[src/rtl/controle_pkg.sv]
`default_nettype none
// +----------------------------------------------------------------------+
// | controle_pkg: encodings shared by the multicycle MIPS32 control unit  |
// | Revision: 1.0                                                         |
// +----------------------------------------------------------------------+
package controle_pkg;

   localparam logic [5:0] c_op_r    = 6'b000000;
   localparam logic [5:0] c_op_lw   = 6'b100011;
   localparam logic [5:0] c_op_sw   = 6'b101011;
   localparam logic [5:0] c_op_beq  = 6'b000100;
   localparam logic [5:0] c_op_j    = 6'b000010;
   localparam logic [5:0] c_op_addi = 6'b001000;
   localparam logic [5:0] c_op_andi = 6'b001100;
   localparam logic [5:0] c_op_ori  = 6'b001101;
   localparam logic [5:0] c_op_lui  = 6'b001111;

   localparam logic [3:0] c_st_inicio   = 4'd0;
   localparam logic [3:0] c_st_busca    = 4'd1;
   localparam logic [3:0] c_st_decode   = 4'd2;
   localparam logic [3:0] c_st_exec_r   = 4'd3;
   localparam logic [3:0] c_st_wb_r     = 4'd4;
   localparam logic [3:0] c_st_endereco = 4'd5;
   localparam logic [3:0] c_st_mem_le   = 4'd6;
   localparam logic [3:0] c_st_wb_mem   = 4'd7;
   localparam logic [3:0] c_st_mem_esc  = 4'd8;
   localparam logic [3:0] c_st_desvio   = 4'd9;
   localparam logic [3:0] c_st_salto    = 4'd10;
   localparam logic [3:0] c_st_exec_i   = 4'd11;
   localparam logic [3:0] c_st_wb_i     = 4'd12;
   localparam logic [3:0] c_st_excecao  = 4'd13;

   localparam logic [2:0] c_alu_add   = 3'b000;
   localparam logic [2:0] c_alu_sub   = 3'b001;
   localparam logic [2:0] c_alu_funct = 3'b010;
   localparam logic [2:0] c_alu_and   = 3'b011;
   localparam logic [2:0] c_alu_or    = 3'b100;
   localparam logic [2:0] c_alu_passb = 3'b101;

   localparam logic [1:0] c_ext_sinal  = 2'b00;
   localparam logic [1:0] c_ext_zero   = 2'b01;
   localparam logic [1:0] c_ext_sup    = 2'b10;
   localparam logic [1:0] c_ext_desvio = 2'b11;

   localparam logic [1:0] c_srcb_b      = 2'b00;
   localparam logic [1:0] c_srcb_4      = 2'b01;
   localparam logic [1:0] c_srcb_imm    = 2'b10;
   localparam logic [1:0] c_srcb_desvio = 2'b11;

   localparam logic [1:0] c_pcs_alu    = 2'b00;
   localparam logic [1:0] c_pcs_aluout = 2'b01;
   localparam logic [1:0] c_pcs_salto  = 2'b10;

   // I-type immediate handling: {ext_modo, alu_op}
   function automatic logic [4:0] cfg_tipo_i(input logic [5:0] op);
      logic [4:0] cfg;
      case (op)
         c_op_andi: cfg = {c_ext_zero, c_alu_and};
         c_op_ori:  cfg = {c_ext_zero, c_alu_or};
         c_op_lui:  cfg = {c_ext_sup, c_alu_passb};
         default:   cfg = {c_ext_sinal, c_alu_add};
      endcase
      return cfg;
   endfunction

endpackage
`default_nettype wire

[src/rtl/decodificador_saidas.sv]
`default_nettype none
// +----------------------------------------------------------------------+
// | decodificador_saidas: state (+opcode, mem_pronto) to control word     |
// | Revision: 1.0                                                         |
// +----------------------------------------------------------------------+
module decodificador_saidas
   import controle_pkg::*;
(
   input  logic [3:0] estado,
   input  logic [5:0] opcode,
   input  logic       mem_pronto,
   output logic       pc_write,
   output logic       pc_write_cond,
   output logic       i_or_d,
   output logic       mem_read,
   output logic       mem_write,
   output logic       ir_write,
   output logic       reg_dst,
   output logic       mem_to_reg,
   output logic       reg_write,
   output logic       alu_src_a,
   output logic [1:0] alu_src_b,
   output logic [2:0] alu_op,
   output logic [1:0] pc_source,
   output logic [1:0] ext_modo,
   output logic       excecao
);

   logic [4:0] w_cfg_i;
   assign w_cfg_i = cfg_tipo_i(opcode);

   always_comb begin
      pc_write      = 1'b0;
      pc_write_cond = 1'b0;
      i_or_d        = 1'b0;
      mem_read      = 1'b0;
      mem_write     = 1'b0;
      ir_write      = 1'b0;
      reg_dst       = 1'b0;
      mem_to_reg    = 1'b0;
      reg_write     = 1'b0;
      alu_src_a     = 1'b0;
      alu_src_b     = c_srcb_b;
      alu_op        = c_alu_add;
      pc_source     = c_pcs_alu;
      ext_modo      = c_ext_sinal;
      excecao       = 1'b0;
      case (estado)
         c_st_busca: begin
            mem_read  = 1'b1;
            alu_src_b = c_srcb_4;
            ir_write  = mem_pronto;
            pc_write  = mem_pronto;
         end
         c_st_decode: begin
            alu_src_b = c_srcb_desvio;
            ext_modo  = c_ext_desvio;
         end
         c_st_exec_r: begin
            alu_src_a = 1'b1;
            alu_op    = c_alu_funct;
         end
         c_st_wb_r: begin
            reg_dst   = 1'b1;
            reg_write = 1'b1;
         end
         c_st_endereco: begin
            alu_src_a = 1'b1;
            alu_src_b = c_srcb_imm;
         end
         c_st_mem_le: begin
            mem_read = 1'b1;
            i_or_d   = 1'b1;
         end
         c_st_wb_mem: begin
            mem_to_reg = 1'b1;
            reg_write  = 1'b1;
         end
         c_st_mem_esc: begin
            mem_write = 1'b1;
            i_or_d    = 1'b1;
         end
         c_st_desvio: begin
            alu_src_a     = 1'b1;
            alu_op        = c_alu_sub;
            pc_write_cond = 1'b1;
            pc_source     = c_pcs_aluout;
         end
         c_st_salto: begin
            pc_write  = 1'b1;
            pc_source = c_pcs_salto;
         end
         c_st_exec_i: begin
            alu_src_a = 1'b1;
            alu_src_b = c_srcb_imm;
            {ext_modo, alu_op} = w_cfg_i;
         end
         c_st_wb_i: begin
            reg_write = 1'b1;
            {ext_modo, alu_op} = w_cfg_i;
         end
         c_st_excecao: begin
            excecao = 1'b1;
         end
         default: ;
      endcase
   end

endmodule
`default_nettype wire

[src/rtl/unidade_controle_multiciclo.sv]
`default_nettype none
// +----------------------------------------------------------------------+
// | unidade_controle_multiciclo: multicycle MIPS32 control FSM            |
// | Revision: 1.0                                                         |
// +----------------------------------------------------------------------+
module unidade_controle_multiciclo
   import controle_pkg::*;
(
   input  logic       clk,
   input  logic       rst_n,
   input  logic [5:0] opcode,
   input  logic       zero,
   input  logic       mem_pronto,
   output logic       pc_write,
   output logic       pc_write_cond,
   output logic       i_or_d,
   output logic       mem_read,
   output logic       mem_write,
   output logic       ir_write,
   output logic       reg_dst,
   output logic       mem_to_reg,
   output logic       reg_write,
   output logic       alu_src_a,
   output logic [1:0] alu_src_b,
   output logic [2:0] alu_op,
   output logic [1:0] pc_source,
   output logic [1:0] ext_modo,
   output logic       excecao,
   output logic [3:0] estado
);

   logic [3:0] r_estado;
   logic [3:0] w_prox;

   // The branch decision is taken in the datapath (pc_write_cond AND zero).
   logic w_zero_unused;
   assign w_zero_unused = zero;

   always_ff @(posedge clk or negedge rst_n) begin
      if (!rst_n) r_estado <= c_st_inicio;
      else        r_estado <= w_prox;
   end

   always_comb begin
      w_prox = r_estado;
      case (r_estado)
         c_st_inicio:   w_prox = c_st_busca;
         c_st_busca:    if (mem_pronto) w_prox = c_st_decode;
         c_st_decode: begin
            case (opcode)
               c_op_r:                                    w_prox = c_st_exec_r;
               c_op_lw, c_op_sw:                          w_prox = c_st_endereco;
               c_op_beq:                                  w_prox = c_st_desvio;
               c_op_j:                                    w_prox = c_st_salto;
               c_op_addi, c_op_andi, c_op_ori, c_op_lui:  w_prox = c_st_exec_i;
               default:                                   w_prox = c_st_excecao;
            endcase
         end
         c_st_exec_r:   w_prox = c_st_wb_r;
         c_st_wb_r:     w_prox = c_st_busca;
         c_st_endereco: w_prox = (opcode == c_op_lw) ? c_st_mem_le : c_st_mem_esc;
         c_st_mem_le:   if (mem_pronto) w_prox = c_st_wb_mem;
         c_st_wb_mem:   w_prox = c_st_busca;
         c_st_mem_esc:  if (mem_pronto) w_prox = c_st_busca;
         c_st_desvio:   w_prox = c_st_busca;
         c_st_salto:    w_prox = c_st_busca;
         c_st_exec_i:   w_prox = c_st_wb_i;
         c_st_wb_i:     w_prox = c_st_busca;
         c_st_excecao:  w_prox = c_st_excecao;
         // Unused encodings trap rather than run on corrupted state
         default:       w_prox = c_st_excecao;
      endcase
   end

   assign estado = r_estado;

   decodificador_saidas u_dec (
      .estado        (r_estado),
      .opcode        (opcode),
      .mem_pronto    (mem_pronto),
      .pc_write      (pc_write),
      .pc_write_cond (pc_write_cond),
      .i_or_d        (i_or_d),
      .mem_read      (mem_read),
      .mem_write     (mem_write),
      .ir_write      (ir_write),
      .reg_dst       (reg_dst),
      .mem_to_reg    (mem_to_reg),
      .reg_write     (reg_write),
      .alu_src_a     (alu_src_a),
      .alu_src_b     (alu_src_b),
      .alu_op        (alu_op),
      .pc_source     (pc_source),
      .ext_modo      (ext_modo),
      .excecao       (excecao)
   );

endmodule
`default_nettype wire
[config.mk]
export PLATFORM = ihp-sg13g2
export DESIGN_NAME = unidade_controle_multiciclo
export DESIGN_NICKNAME = d
export VERILOG_FILES = /design/src/rtl/controle_pkg.sv /design/src/rtl/decodificador_saidas.sv /design/src/rtl/unidade_controle_multiciclo.sv
export SDC_FILE = /design/constraint.sdc
export NUM_CORES = 1
export LEC_CHECK = 0
export ABC_AREA = 1
export BUFFER_PORTS_ARGS = -buffer_cell sg13g2_buf_2
export CELL_PAD_IN_SITES_DETAIL_PLACEMENT = 2
export CELL_PAD_IN_SITES_GLOBAL_PLACEMENT = 2
export CORE_MARGIN = 25
export CORE_UTILIZATION = 25
export DETAILED_ROUTE_END_ITERATION = 10
export GPL_ROUTABILITY_DRIVEN = 0
export HOLD_SLACK_MARGIN = 0.12
export MAX_ROUTING_LAYER = Metal4
export PLACE_DENSITY = 0.88
export SYNTH_ARGS = -nofsm -noshare
export SYNTH_HDL_FRONTEND = slang
export SYNTH_HIERARCHICAL = 1
export SYNTH_SLANG_ARGS = --single-unit
[constraint.sdc]
create_clock -name clk -period 1.02 [get_ports clk]
set_clock_uncertainty 0.05 [all_clocks]
set_input_delay 0.051 -clock clk [delete_from_list [all_inputs] [get_ports clk]]
set_output_delay 0.051 -clock clk [all_outputs]
set_load 0.01 [all_outputs]
* Word-level counts from Yosys, hierarchy flattened
Index checks and enable logic that the tools add are counted.
** Word-level totals
- Memory bits (writable) :: 0
- ROM bits :: 0
- Memories kept :: 0
- Bits in latches :: 0
- Output and inout port bits :: 24
- Flip-flop bits (word level) :: 4
** Operators by class
- Div/mod/pow operators :: 0
- $lt $le $gt $ge :: 0
- Equality and inequality tests :: 24
- Muxes and demuxes :: 22
- Multiply operators :: 0
- Bitwise operators :: 0
- Reduce and logical (&&, ||, !) cells :: 12
- Shifts and indexed selects :: 0
- Add/sub/neg operators :: 0
** Operators with widths (count)
- case mux 4 bit (8 select lines) :: 1
- == test 4 bit, second input constant :: 6
- == test 6 x 4 -> 1 bit, second input constant :: 4
- case mux 4 bit (5 select lines) :: 1
- == test 4 x 3 -> 1 bit, second input constant :: 4
- two-way mux 4 bit :: 4
- case mux 5 bit (3 select lines) :: 1
- == test 6 bit, second input constant :: 2
- two-way mux 1 bit :: 10
- OR reduction 2 bit :: 5
- case mux 3 bit (3 select lines) :: 1
- == test 4 x 2 -> 1 bit, second input constant :: 2
- case mux 2 bit (2 select lines) :: 2
- OR reduction 4 bit :: 2
- == test 6 x 2 -> 1 bit, second input constant :: 1
- == test 6 x 3 -> 1 bit, second input constant :: 1
- logical NOT 6 bit :: 1
- inequality test 2 bit, second input constant :: 3
- case mux 2 bit (3 select lines) :: 1
- OR reduction 6 bit :: 1
- == test 4 x 1 -> 1 bit, second input constant :: 1
- logical NOT 4 bit :: 1
- AND reduction 3 bit :: 1
- OR reduction 3 bit :: 1
- case mux 1 bit (2 select lines) :: 1

* Longest topological paths before layout
Gate-level depths: netlist (run 1).
- Depth after elaboration :: 4
- Gate-level depth with buffers :: 9

* Hierarchy
The synthesis (run 1) kept the hierarchy.
** By module, submodules not included
- unidade_controle_multiciclo :: area each 742.1 um^2, cells each 67, seq. area each 196.0 um^2, times used 1
- decodificador_saidas :: area each 435.4 um^2, cells each 52, seq. area each 0.0 um^2, times used 1

* Least setup slack after synthesis (run 1)
No wires, ideal clock.
- Kind :: reg-to-reg
- Start :: register r_estado[1], in the netlist estado[1]
- End :: register r_estado[1], in the netlist estado[1]
- Library setup time :: 0.118 ns
- Required time :: 0.852 ns
- Cell stages (with the launch flop) :: 8
- Data arrival time :: 0.777 ns
- Path slack :: 0.075 ns
- Path buffers :: 0
- Cell sequence :: dfrbpq_1 > nor2_1 > nand2_1 > nand3_1 > nand2_2 > nand2_2 > nor2_2 > nor2b_2
** On the way
- Longest elaborated chain between the ends :: 3
- Elaborated cells between the ends (all ways) :: 19
** RTL lines
- start: declaration :: RTL line unidade_controle_multiciclo.sv:32 : logic [3:0] r_estado;
- start signal: assignment :: RTL line unidade_controle_multiciclo.sv:40 : if (!rst_n) r_estado <= c_st_inicio;
- start signal: assignment :: RTL line unidade_controle_multiciclo.sv:41 : else r_estado <= w_prox;
- == test 4 x 3 -> 1 bit (tied with other cells) :: RTL line unidade_controle_multiciclo.sv:46 : case (r_estado)
- OR reduction 6 bit (no source line) / inequality test 2 bit (equally long branches)
- case mux 4 bit (8 select lines) / AND reduction 3 bit (equally long branches)
Parallel ways exist; a longest one is shown, timed or not.
A chain may end at the register's enable or synchronous reset.

* Final worst setup path (run 1)
- Start :: register r_estado[3], in the netlist estado[3]
- End :: register r_estado[0], in the netlist estado[0]
Same word-level chain as after synthesis.

==> impl_metrics.py, run 1 <==
metrics = {
    "yosys": {
        "synth.area.top_cells": "dfrbpq_1, nand2_1, nand3_1, nor2_1, nor2_2",
        "synth-seq-cells": 4,
        "mappedNetlistArea_sq_um": 1178,
        "ys_types": 23,
        "seq_area_frac_synth": 0.1664,
        "syn_area_per_cell_sq_um": 9.895,
        "syn_inst": 119,
        "synth_top_area_cell": "dfrbpq_1",
        "synth.top_cell.area_share": 0.1664,
        "syn_nets": 129,
        "yosys_warnings": 4,
    },
    "critical_path": {
        "cp_max_fo": 6,
        "path_buf_inv": 1,
        "cpMaxStageDelayCell": "dfrbpq_2",
        "reg2reg_depth": 7,
        "critPathArrivalTime_ns": 1.15,
        "slowest_delay_ns": 0.24,
        "critPathTopFamily": "simple AND/OR/NAND/NOR gates",
        "r2r_slack_ns": -0.20,
        "cp-start-kind": "register",
        "rr_endpoint": "estado[0]",
        "worstPathRequired_ns": 0.95,
        "worstPathCellList": "buf_1, nor2_2, nor2b_2, nand2_1, o21ai_1, nand2_1, o21ai_1",
        "worstSetupPathType": "register to register",
        "r2r-start": "estado[3]",
        "end_kind": "register",
    },
    "outcome": {
        "status": "finished, violations left",
        "violations": "negative setup slack",
    },
    "cells_and_area": {
        "fillers": 332,
        "final_util": 0.4615,
        "final_nets": 205,
        "syn2layout_area_growth_pct": 71.65,
        "drive_gt1_frac": 0.4715,
        "antenna_cells": 0,
        "layout.cells.non_filler": 193,
        "largest_reg_flops": 4,
        "fin_area_sq_um": 2021,
    },
    "sta": {
        "timing.fmax_ghz": 0.8216,
        "worst_slack_ns": -0.1971,
        "worst_pin_slew_ns": 0.2370,
        "setup_viol": 21,
        "layout_worst_path_cycle_share": 1.193,
        "hold_violations": 0,
        "rsz0062_at_grt": "yes",
        "maxSlewViolCount": 0,
        "drv_fanout": 0,
        "slew-limit-headroom": 0.9055,
        "period_needed_ns": 1.217,
    },
    "drt": {
        "wl_per_cell_um": 33.99,
        "via_per_inst": 5.824,
        "wl_metal3_mm": 2.818,
        "wl_metal4_um": 80,
        "wl_metal2_mm": 3.661,
        "vias": 1124,
        "drc": 0,
        "dr.pass1.iters": 4,
        "initialDrtViolationCount": 61,
        "wirelength_mm": 6.560,
        "ant_nets": 0,
    },
    "placed_design": {
        "place_inst": 158,
        "hpwl_mm": 3.679,
        "dpl_cell_area_sq_um": 1551,
        "numPortBuffers": 32,
    },
    "die": {
        "num_rows": 17,
        "taps": 0,
        "die_h_um": 118.6,
        "die_w_um": 118.6,
        "core_area_sq_um": 4380,
        "pin_count": 34,
        "die-area_sq_um": 14070,
        "start_util": 0.2688,
    },
    "global_routing": {
        "grt_max_degree": 8,
        "grt-ovfl-total": 0,
        "antenna_found_initial": 0,
        "first_global_vias": 1104,
        "grtUsageTotal": 0.07306,
        "grt_pass1_wl_mm": 8.280,
    },
    "clocking": {
        "h-tree-depth": 1,
        "path_clk_slew_ns": 0.05,
        "clock_path_buffers": 2,
        "clockRootBuffer": "buf_2",
        "clkLatencyLatePin_ns": 0.15,
        "cts_made_buffers": 3,
        "cts_tree": "built",
        "clkSinkCount": 4,
    },
    "job": {
        "cap_violations": 0,
    },
    "power": {
        "finalPower_mw": 2.419,
        "p_leak_nw": 157.1,
        "peakVddDrop_mv": 13.75,
        "p_per_area_nw_per_um2": 1197,
    },
    "worst_hold_path": {
        "holdPathEnd": "estado[3]",
        "hp-class": "primary input to register",
        "holdPathStages": 4,
        "min_from": "mem_pronto",
    },
}
## layout by cell type, fill, tap and decap left out, types with 4 or more instances in the layout
cell type,netlist,layout
buf_1,1,26
buf_2,0,37
buf_8,0,9
dfrbpq_2,0,4
inv_1,13,11
inv_2,5,6
nand2_1,21,15
nand2_2,6,12
nand2b_1,4,4
nand3_1,14,14
nand4_1,4,4
nor2_1,17,11
nor2_2,7,13
nor3_1,6,5
## power breakdown
group,switching (mW),internal [mW]
Combinational,0.990,0.883
Clock,0.0648,0.0581
Sequential,0.0930,0.329
Total,1.15,1.27
## synth_stat cells
| library cell | count |
|---|---|
| dfrbpq_1 | 4 |
| and3_1 | 1 |
| inv_4 | 2 |
| buf_1 | 1 |
| nor2b_1 | 2 |
| nor2_2 | 7 |
| inv_1 | 13 |
| a21o_1 | 1 |
| nor3_2 | 2 |
| inv_2 | 5 |
| nand2b_1 | 4 |
| nand3_1 | 14 |
| nand4_1 | 4 |
| nand2_1 | 21 |
| a22oi_1 | 1 |
| nand2_2 | 6 |
| nor2b_2 | 1 |
| nor3_1 | 6 |
| a21oi_1 | 1 |
| and2_1 | 2 |
| nand3b_1 | 1 |
| nor2_1 | 17 |
| o21ai_1 | 3 |
## stage by stage
stage               hold WS (ns)   TNS, ns  setup slack [ns]
global placement          0.1956         0           0.02407
finish                    0.1869    -1.709           -0.1971
global route              0.2124    -3.367           -0.3202
floorplan                0.09801         0           0.07502
detailed placement        0.2077   -0.3293           -0.1414
CTS                       0.1695  -0.02422         -0.009750
## metal layers
| metal | track usage | share of wire | vias up |
|---|---|---|---|
| Metal1 | - | - | 528 |
| Metal2 | 0.1493 | 0.56 | 568 |
| Metal3 | 0.07065 | 0.43 | 28 |
| Metal4 | 0 | 0.012 | 0 |
| Metal5 | - | 0 | - |
## what timing repair did
action | CTS | global route
endpoints found under the setup margin | 20 | 21
pin swaps | 9 | 14
hold buffers | 1 | 0
setup buffers | 16 | 16
gates resized for setup | 13 | 19
endpoints found under the hold margin | 4 | 0
## worst max-delay path by stage
stage,from,end,slack (ns),depth (start not counted)
2_1_floorplan,estado[1],estado[1],0.08,7
3_3_place_gp,estado[3],estado[1],0.02,8
3_5_place_dp,estado[3],estado[1],-0.14,8
4_1_cts,estado[2],ext_modo[1],-0.01,7
5_1_grt,estado[0],alu_op[0],-0.32,7
6_report,estado[3],estado[0],-0.20,7
## worst reg2reg max path: stages, from the launching register on
cell and delay [ns]:
dfrbpq_2 0.24, buf_1 0.11, nor2_2 0.09, nor2b_2 0.17
nand2_1 0.10, o21ai_1 0.08, nand2_1 0.09, o21ai_1 0.10
## cell families after synthesis
family / after synthesis / synth area share
buf+inv: 21 / 0.1156
compound gates: 6 / 0.05082
simple gates: 88 / 0.6672
flops: 4 / 0.1664
## final cells by class
type                            instances  area (sq um)  area share
Multi-Input combinational cell         94         899.9      0.4452
Sequential cell                         4         203.2      0.1005
Inverter                               20         136.1     0.06733
Clock buffer                            3         27.22     0.01347
Timing Repair Buffer                   72         754.8      0.3734
(Power assumes the default switching activity.)
==> inputs of run 2 (changes only) <==
Settings changed: ABC_AREA 1 to default, CORE_UTILIZATION 25 to 28, PLACE_DENSITY 0.88 to 0.89.
==> run 2 against run 1 <==
  * The run still ends with negative setup slack unresolved
  * Die area up 2.0%
  * Register-to-register slack better by 0.24 ns
  * Synthesized cell count up 2.5%
  * Largest power group unchanged
  * Synthesized area up 16%
  * Setup slack better by 0.19 ns
  * First-iteration DRC count up 6.6%
  * Worst hold slack worse by 0.054 ns
  * Clock power down 18%
  * Largest cell class unchanged
  * Global-route usage down 0.84 points
  * Via count down 0.44%
  * Combinational power down 5%
==> impl_metrics.py, run 2 <==
metrics = {
    "global_routing": {
        "grtUsageTotal": 0.06466,
        "grt-ovfl-total": 0,
        "first_global_vias": 1082,
        "grt_max_degree": 9,
        "antenna_found_initial": 0,
        "grt_pass1_wl_mm": 7.617,
    },
    "critical_path": {
        "rr_endpoint": "estado[1]",
        "cp_max_fo": 5,
        "worstSetupPathType": "register to primary output",
        "r2r-start": "estado[3]",
        "end_kind": "primary output",
        "cpMaxStageDelayCell": "dfrbpq_2",
        "slowest_delay_ns": 0.23,
        "critPathTopFamily": "flip-flops",
        "cp-start-kind": "register",
        "path_buf_inv": 2,
        "r2r_slack_ns": 0.04,
        "reg2reg_depth": 5,
        "worstPathRequired_ns": 0.92,
        "critPathArrivalTime_ns": 0.93,
        "worstPathCellList": "buf_8, nand2_2, mux2_2, o21ai_1, buf_2",
    },
    "cells_and_area": {
        "drive_gt1_frac": 0.3904,
        "syn2layout_area_growth_pct": 53.59,
        "largest_reg_flops": 4,
        "antenna_cells": 0,
        "fin_area_sq_um": 2096,
        "layout_commonest_cell": "buf_2",
        "layout.cells.non_filler": 187,
        "layout_common_cells": "buf_2, buf_1, nor2_1, inv_1, buf_8",
        "final_nets": 199,
    },
    "sta": {
        "worst_slack_ns": -0.008541,
        "maxSlewViolCount": 0,
        "rsz0062_at_grt": "yes",
        "hold_violations": 0,
        "slew-limit-headroom": 0.9068,
        "timing.fmax_ghz": 0.9723,
        "tns_ns": -0.01273,
        "drv_fanout": 0,
        "setup_viol": 2,
        "worst_pin_slew_ns": 0.2337,
        "layout_worst_path_cycle_share": 1.008,
        "period_needed_ns": 1.029,
    },
    "clocking": {
        "clkSinkCount": 4,
        "clock_path_buffers": 2,
        "clockRootBuffer": "buf_2",
        "clkLatencyLatePin_ns": 0.14,
        "cts_made_buffers": 3,
        "cts_tree": "built",
        "path_clk_slew_ns": 0.03,
        "h-tree-depth": 1,
    },
    "die": {
        "die_w_um": 119.8,
        "pin_count": 34,
        "num_rows": 18,
        "taps": 0,
        "die-area_sq_um": 14350,
        "start_util": 0.2901,
        "die_h_um": 119.8,
        "core_area_sq_um": 4703,
    },
    "drt": {
        "dr.pass1.iters": 4,
        "via_per_inst": 5.984,
        "ant_nets": 0,
        "initialDrtViolationCount": 65,
        "drc": 0,
        "wl_per_cell_um": 30.87,
        "vias": 1119,
        "wirelength_mm": 5.772,
    },
    "yosys": {
        "synth_ff_type": "dfrbpq_1",
        "synth_most_common_cell": "nor2_1",
        "mappedNetlistArea_sq_um": 1364,
        "syn_nets": 132,
        "syn_area_per_cell_sq_um": 11.18,
        "synth-seq-cells": 4,
        "yosys_warnings": 4,
        "synth.top_cell.area_share": 0.1436,
        "syn_inst": 122,
        "synth_common_cells": "nor2_1, inv_1, o21ai_1",
        "ys_types": 31,
        "seq_area_frac_synth": 0.1436,
        "synth_top_area_cell": "dfrbpq_1",
        "synth.area.top_cells": "dfrbpq_1, nor2_1, o21ai_1, a21oi_1, buf_8",
    },
    "placed_design": {
        "hpwl_mm": 3.970,
        "pre_cts_ws_ns": 0.002408,
        "dpl_cell_area_sq_um": 1727,
        "numPortBuffers": 32,
        "place_inst": 168,
    },
    "worst_hold_path": {
        "hp-class": "primary input to register",
        "holdPathStages": 4,
        "min_from": "opcode[5]",
        "holdPathEnd": "estado[1]",
    },
    "job": {
        "cap_violations": 0,
    },
    "power": {
        "peakVddDrop_mv": 5.579,
        "p_leak_nw": 171.7,
        "p_per_area_nw_per_um2": 1076,
        "finalPower_mw": 2.256,
    },
    "outcome": {
        "violations": "negative setup slack",
        "status": "finished, violations left",
    },
}
==> run 2: worst min-delay path, stage by stage <==
cell and delay [ns]:
buf_2 0.07, nor2_1 0.06, nand2_1 0.04, a221oi_1 0.07
==> run 2: power by group <==
part	internal (mW)	switching, mW	total, mW
Clock	0.0574	0.0433	0.101
Sequential	0.314	0.0633	0.378
Combinational	0.901	0.876	1.78
Total	1.27	0.983	2.26
==> run 2: cell families after synthesis <==
kind of cell | Yosys count | synth area share
AND/OR/NAND/NOR | 71 | 0.4987
AO/OA/AOI/OAI | 24 | 0.1741
buffers and inverters | 18 | 0.1237
flip-flops | 4 | 0.1436
XOR/XNOR | 3 | 0.03192
multiplexers | 2 | 0.02793
==> run 2: final cells by class <==
class	count	area [sq um]
clock buffer	3	27.22
inverter	10	54.43
multi-input combinational	100	1067
sequential	4	203.2
timing repair buffer	70	743.9
fill	347	2607
==> run 2: worst max-delay path by stage <==
stage                         start        end  depth (start not counted)
after floorplan           estado[0]  estado[1]                          5
after global placement    estado[0]  estado[1]                          5
after detailed placement  estado[0]  estado[1]                          5
after CTS                 estado[3]  alu_op[1]                          5
after global routing      estado[0]    excecao                          5
final                     estado[0]  alu_op[1]                          5
==> run 2: per-stage QoR <==
stage	hold WS (ns)	util
4_1_cts	0.1359	0.3924
6_report	0.1334	0.4456
2_1_floorplan	0.09801	-
3_5_place_dp	0.2018	0.3673
5_1_grt	0.1456	0.4456
3_3_place_gp	0.1952	0.3673
==> run 2: repair_timing <==
action | 4_1_cts | 5_1_grt
setup endpoints to repair | 14 | 18
hold buffers | 1 | 0
hold endpoints to repair | 4 | 0
resized for setup | 11 | 23
setup buffers | 4 | 11
pin swaps | 2 | 14
==> run 2: metal layers <==
layer	wire, um	global-route usage	vias up
Metal5	0	-	-
Metal4	85	0	0
Metal3	2073	0.05905	19
Metal2	3613	0.1367	548
Metal1	-	-	552
==> inputs of run 3 (changes only) <==
Settings changed: CORE_MARGIN 25 to 20, CORE_UTILIZATION 28 to 29, CTS_BUF_LIST from default to sg13g2_buf_2, PLACE_DENSITY 0.89 to 0.91.
==> run 3 against run 2 <==
  * The run still ends with negative setup slack unresolved
  * Global-route usage up 1.7 points
  * Total power down 6.1%
  * Fmax down 2.3%
  * Utilization up 0.22 points
  * Critical path depth unchanged
  * Critical path type unchanged
==> impl_metrics.py, run 3 (synthesized netlist as in run 2, its figures left out) <==
metrics = {
    "cells_and_area": {
        "antenna_cells": 0,
        "drive_gt1_frac": 0.3933,
        "layout.cells.non_filler": 178,
        "largest_reg_flops": 4,
        "syn2layout_area_growth_pct": 43.75,
        "layout_common_cells": "buf_2, buf_1, nor2_1, inv_1, o21ai_1",
        "layout_commonest_cell": "buf_2",
        "final_nets": 190,
    },
    "global_routing": {
        "first_global_vias": 1111,
        "antenna_found_initial": 0,
        "grt_max_degree": 9,
        "grt-ovfl-total": 0,
        "grt_pass1_wl_mm": 7.840,
        "grtUsageTotal": 0.08149,
    },
    "die": {
        "core_area_sq_um": 4380,
        "die-area_sq_um": 11790,
        "die_h_um": 108.6,
        "pin_count": 34,
        "taps": 0,
        "die_w_um": 108.6,
        "num_rows": 17,
        "start_util": 0.3115,
    },
    "sta": {
        "worst_slack_ns": -0.03256,
        "setup_viol": 4,
        "drv_fanout": 0,
        "worst_pin_slew_ns": 0.2260,
        "rsz0062_at_grt": "yes",
        "layout_worst_path_cycle_share": 1.032,
        "maxSlewViolCount": 0,
        "slew-limit-headroom": 0.9099,
        "timing.fmax_ghz": 0.9501,
        "hold_violations": 0,
        "period_needed_ns": 1.053,
    },
    "outcome": {
        "status": "finished, violations left",
        "violations": "negative setup slack",
    },
    "clocking": {
        "cts_made_buffers": 3,
        "clock_path_buffers": 2,
        "path_clk_slew_ns": 0.03,
        "cts_tree": "built",
        "clockRootBuffer": "buf_2",
        "clkLatencyLatePin_ns": 0.14,
        "h-tree-depth": 1,
        "clkSinkCount": 4,
    },
    "critical_path": {
        "slowest_delay_ns": 0.22,
        "path_buf_inv": 2,
        "critPathTopFamily": "simple AND/OR/NAND/NOR gates",
        "crit_path_start": "estado[0]",
        "cp-start-kind": "register",
        "r2r_slack_ns": -0.03,
        "cpMaxStageDelayCell": "dfrbpq_2",
        "end_kind": "primary output",
        "worstSetupPathType": "register to primary output",
        "critPathArrivalTime_ns": 0.95,
        "r2r-start": "estado[0]",
        "worstPathCellList": "buf_8, nor2b_1, and3_1, or2_1, buf_2",
        "worstPathRequired_ns": 0.92,
        "rr_endpoint": "estado[1]",
        "cp_max_fo": 6,
        "cp_num_cells": 5,
        "reg2reg_depth": 5,
        "cp-endpoint": "pc_write",
    },
    "worst_hold_path": {
        "hp-class": "primary input to register",
        "min_from": "opcode[5]",
    },
    "power": {
        "finalPower_mw": 2.118,
        "peakVddDrop_mv": 11.21,
        "p_per_area_nw_per_um2": 1080,
        "p_leak_nw": 158.7,
    },
    "drt": {
        "vias": 1206,
        "initialDrtViolationCount": 111,
        "dr.pass1.iters": 4,
        "wirelength_mm": 5.912,
        "wl_metal4_um": 398,
        "top_layer": "Metal4",
        "wl_metal3_mm": 2.122,
        "via_per_inst": 6.775,
        "drc": 0,
        "ant_nets": 0,
        "wl_per_cell_um": 33.21,
        "wl_metal2_mm": 3.391,
    },
    "placed_design": {
        "numPortBuffers": 32,
        "place_inst": 162,
        "pre_cts_ws_ns": 0.02062,
        "hpwl_mm": 3.621,
    },
    "job": {
        "cap_violations": 0,
    },
}
==> run 3: cell types whose count changed in the layout (fill, tap and decap cells not counted), moves of 2 or more <==
cell	change
buf_1	-8
buf_8	-4
buf_4	+2
nor4_1	+2
nor4_2	-2
==> run 3: stage by stage <==
stage	hold WS [ns]	cell area, sq um	util	TNS [ns]
2_1_floorplan	0.09801	1364	-	0
4_1_cts	0.1649	1765	0.4031	-0.005847
5_1_grt	0.1853	1961	0.4478	-0.8276
3_3_place_gp	0.1948	1682	0.3840	0
6_report	0.1775	1961	0.4478	-0.1122
3_5_place_dp	0.1972	1682	0.3840	0
==> run 3: power breakdown <==
part | internal [mW] | total (mW) | switching (mW)
clock network | 0.0576 | 0.105 | 0.0474
registers | 0.314 | 0.377 | 0.0631
logic | 0.776 | 1.64 | 0.860
total | 1.15 | 2.12 | 0.971
==> run 3: metal layers <==
metal   vias up  track usage
Metal2      607       0.1722
Metal5        -            -
Metal4        0     0.001609
Metal3       66      0.07348
Metal1      533            -
==> run 3: worst min-delay path, cell delays in order <==
cell,delay (ns)
buf_2,0.07
nor2_1,0.06
nand2_1,0.05
a221oi_1,0.10
==> run 3: what timing repair did <==
item / CTS / global route
gates resized for setup: 9 / 19
hold buffers: 1 / 0
hold endpoints to repair: 4 / 0
pin swaps: 2 / 11
endpoints found under the setup margin: 15 / 19
setup buffers: 0 / 12
==> run 3: area by class of cell <==
cell class | instances | area [sq um]
fill | 314 | 2419
multi-input combinational | 100 | 1045
timing repair buffer | 61 | 629.6
clock buffer | 3 | 27.22
sequential | 4 | 203.2
inverter | 10 | 56.25
==> run 3: worst min-delay path by stage <==
stage	to	slack [ns]	depth (start not counted)
after floorplan	estado[0]	0.1	0
after global placement	estado[3]	0.19	1
after detailed placement	estado[3]	0.20	1
after CTS	estado[1]	0.16	4
after global routing	estado[1]	0.19	4
final	estado[1]	0.18	4
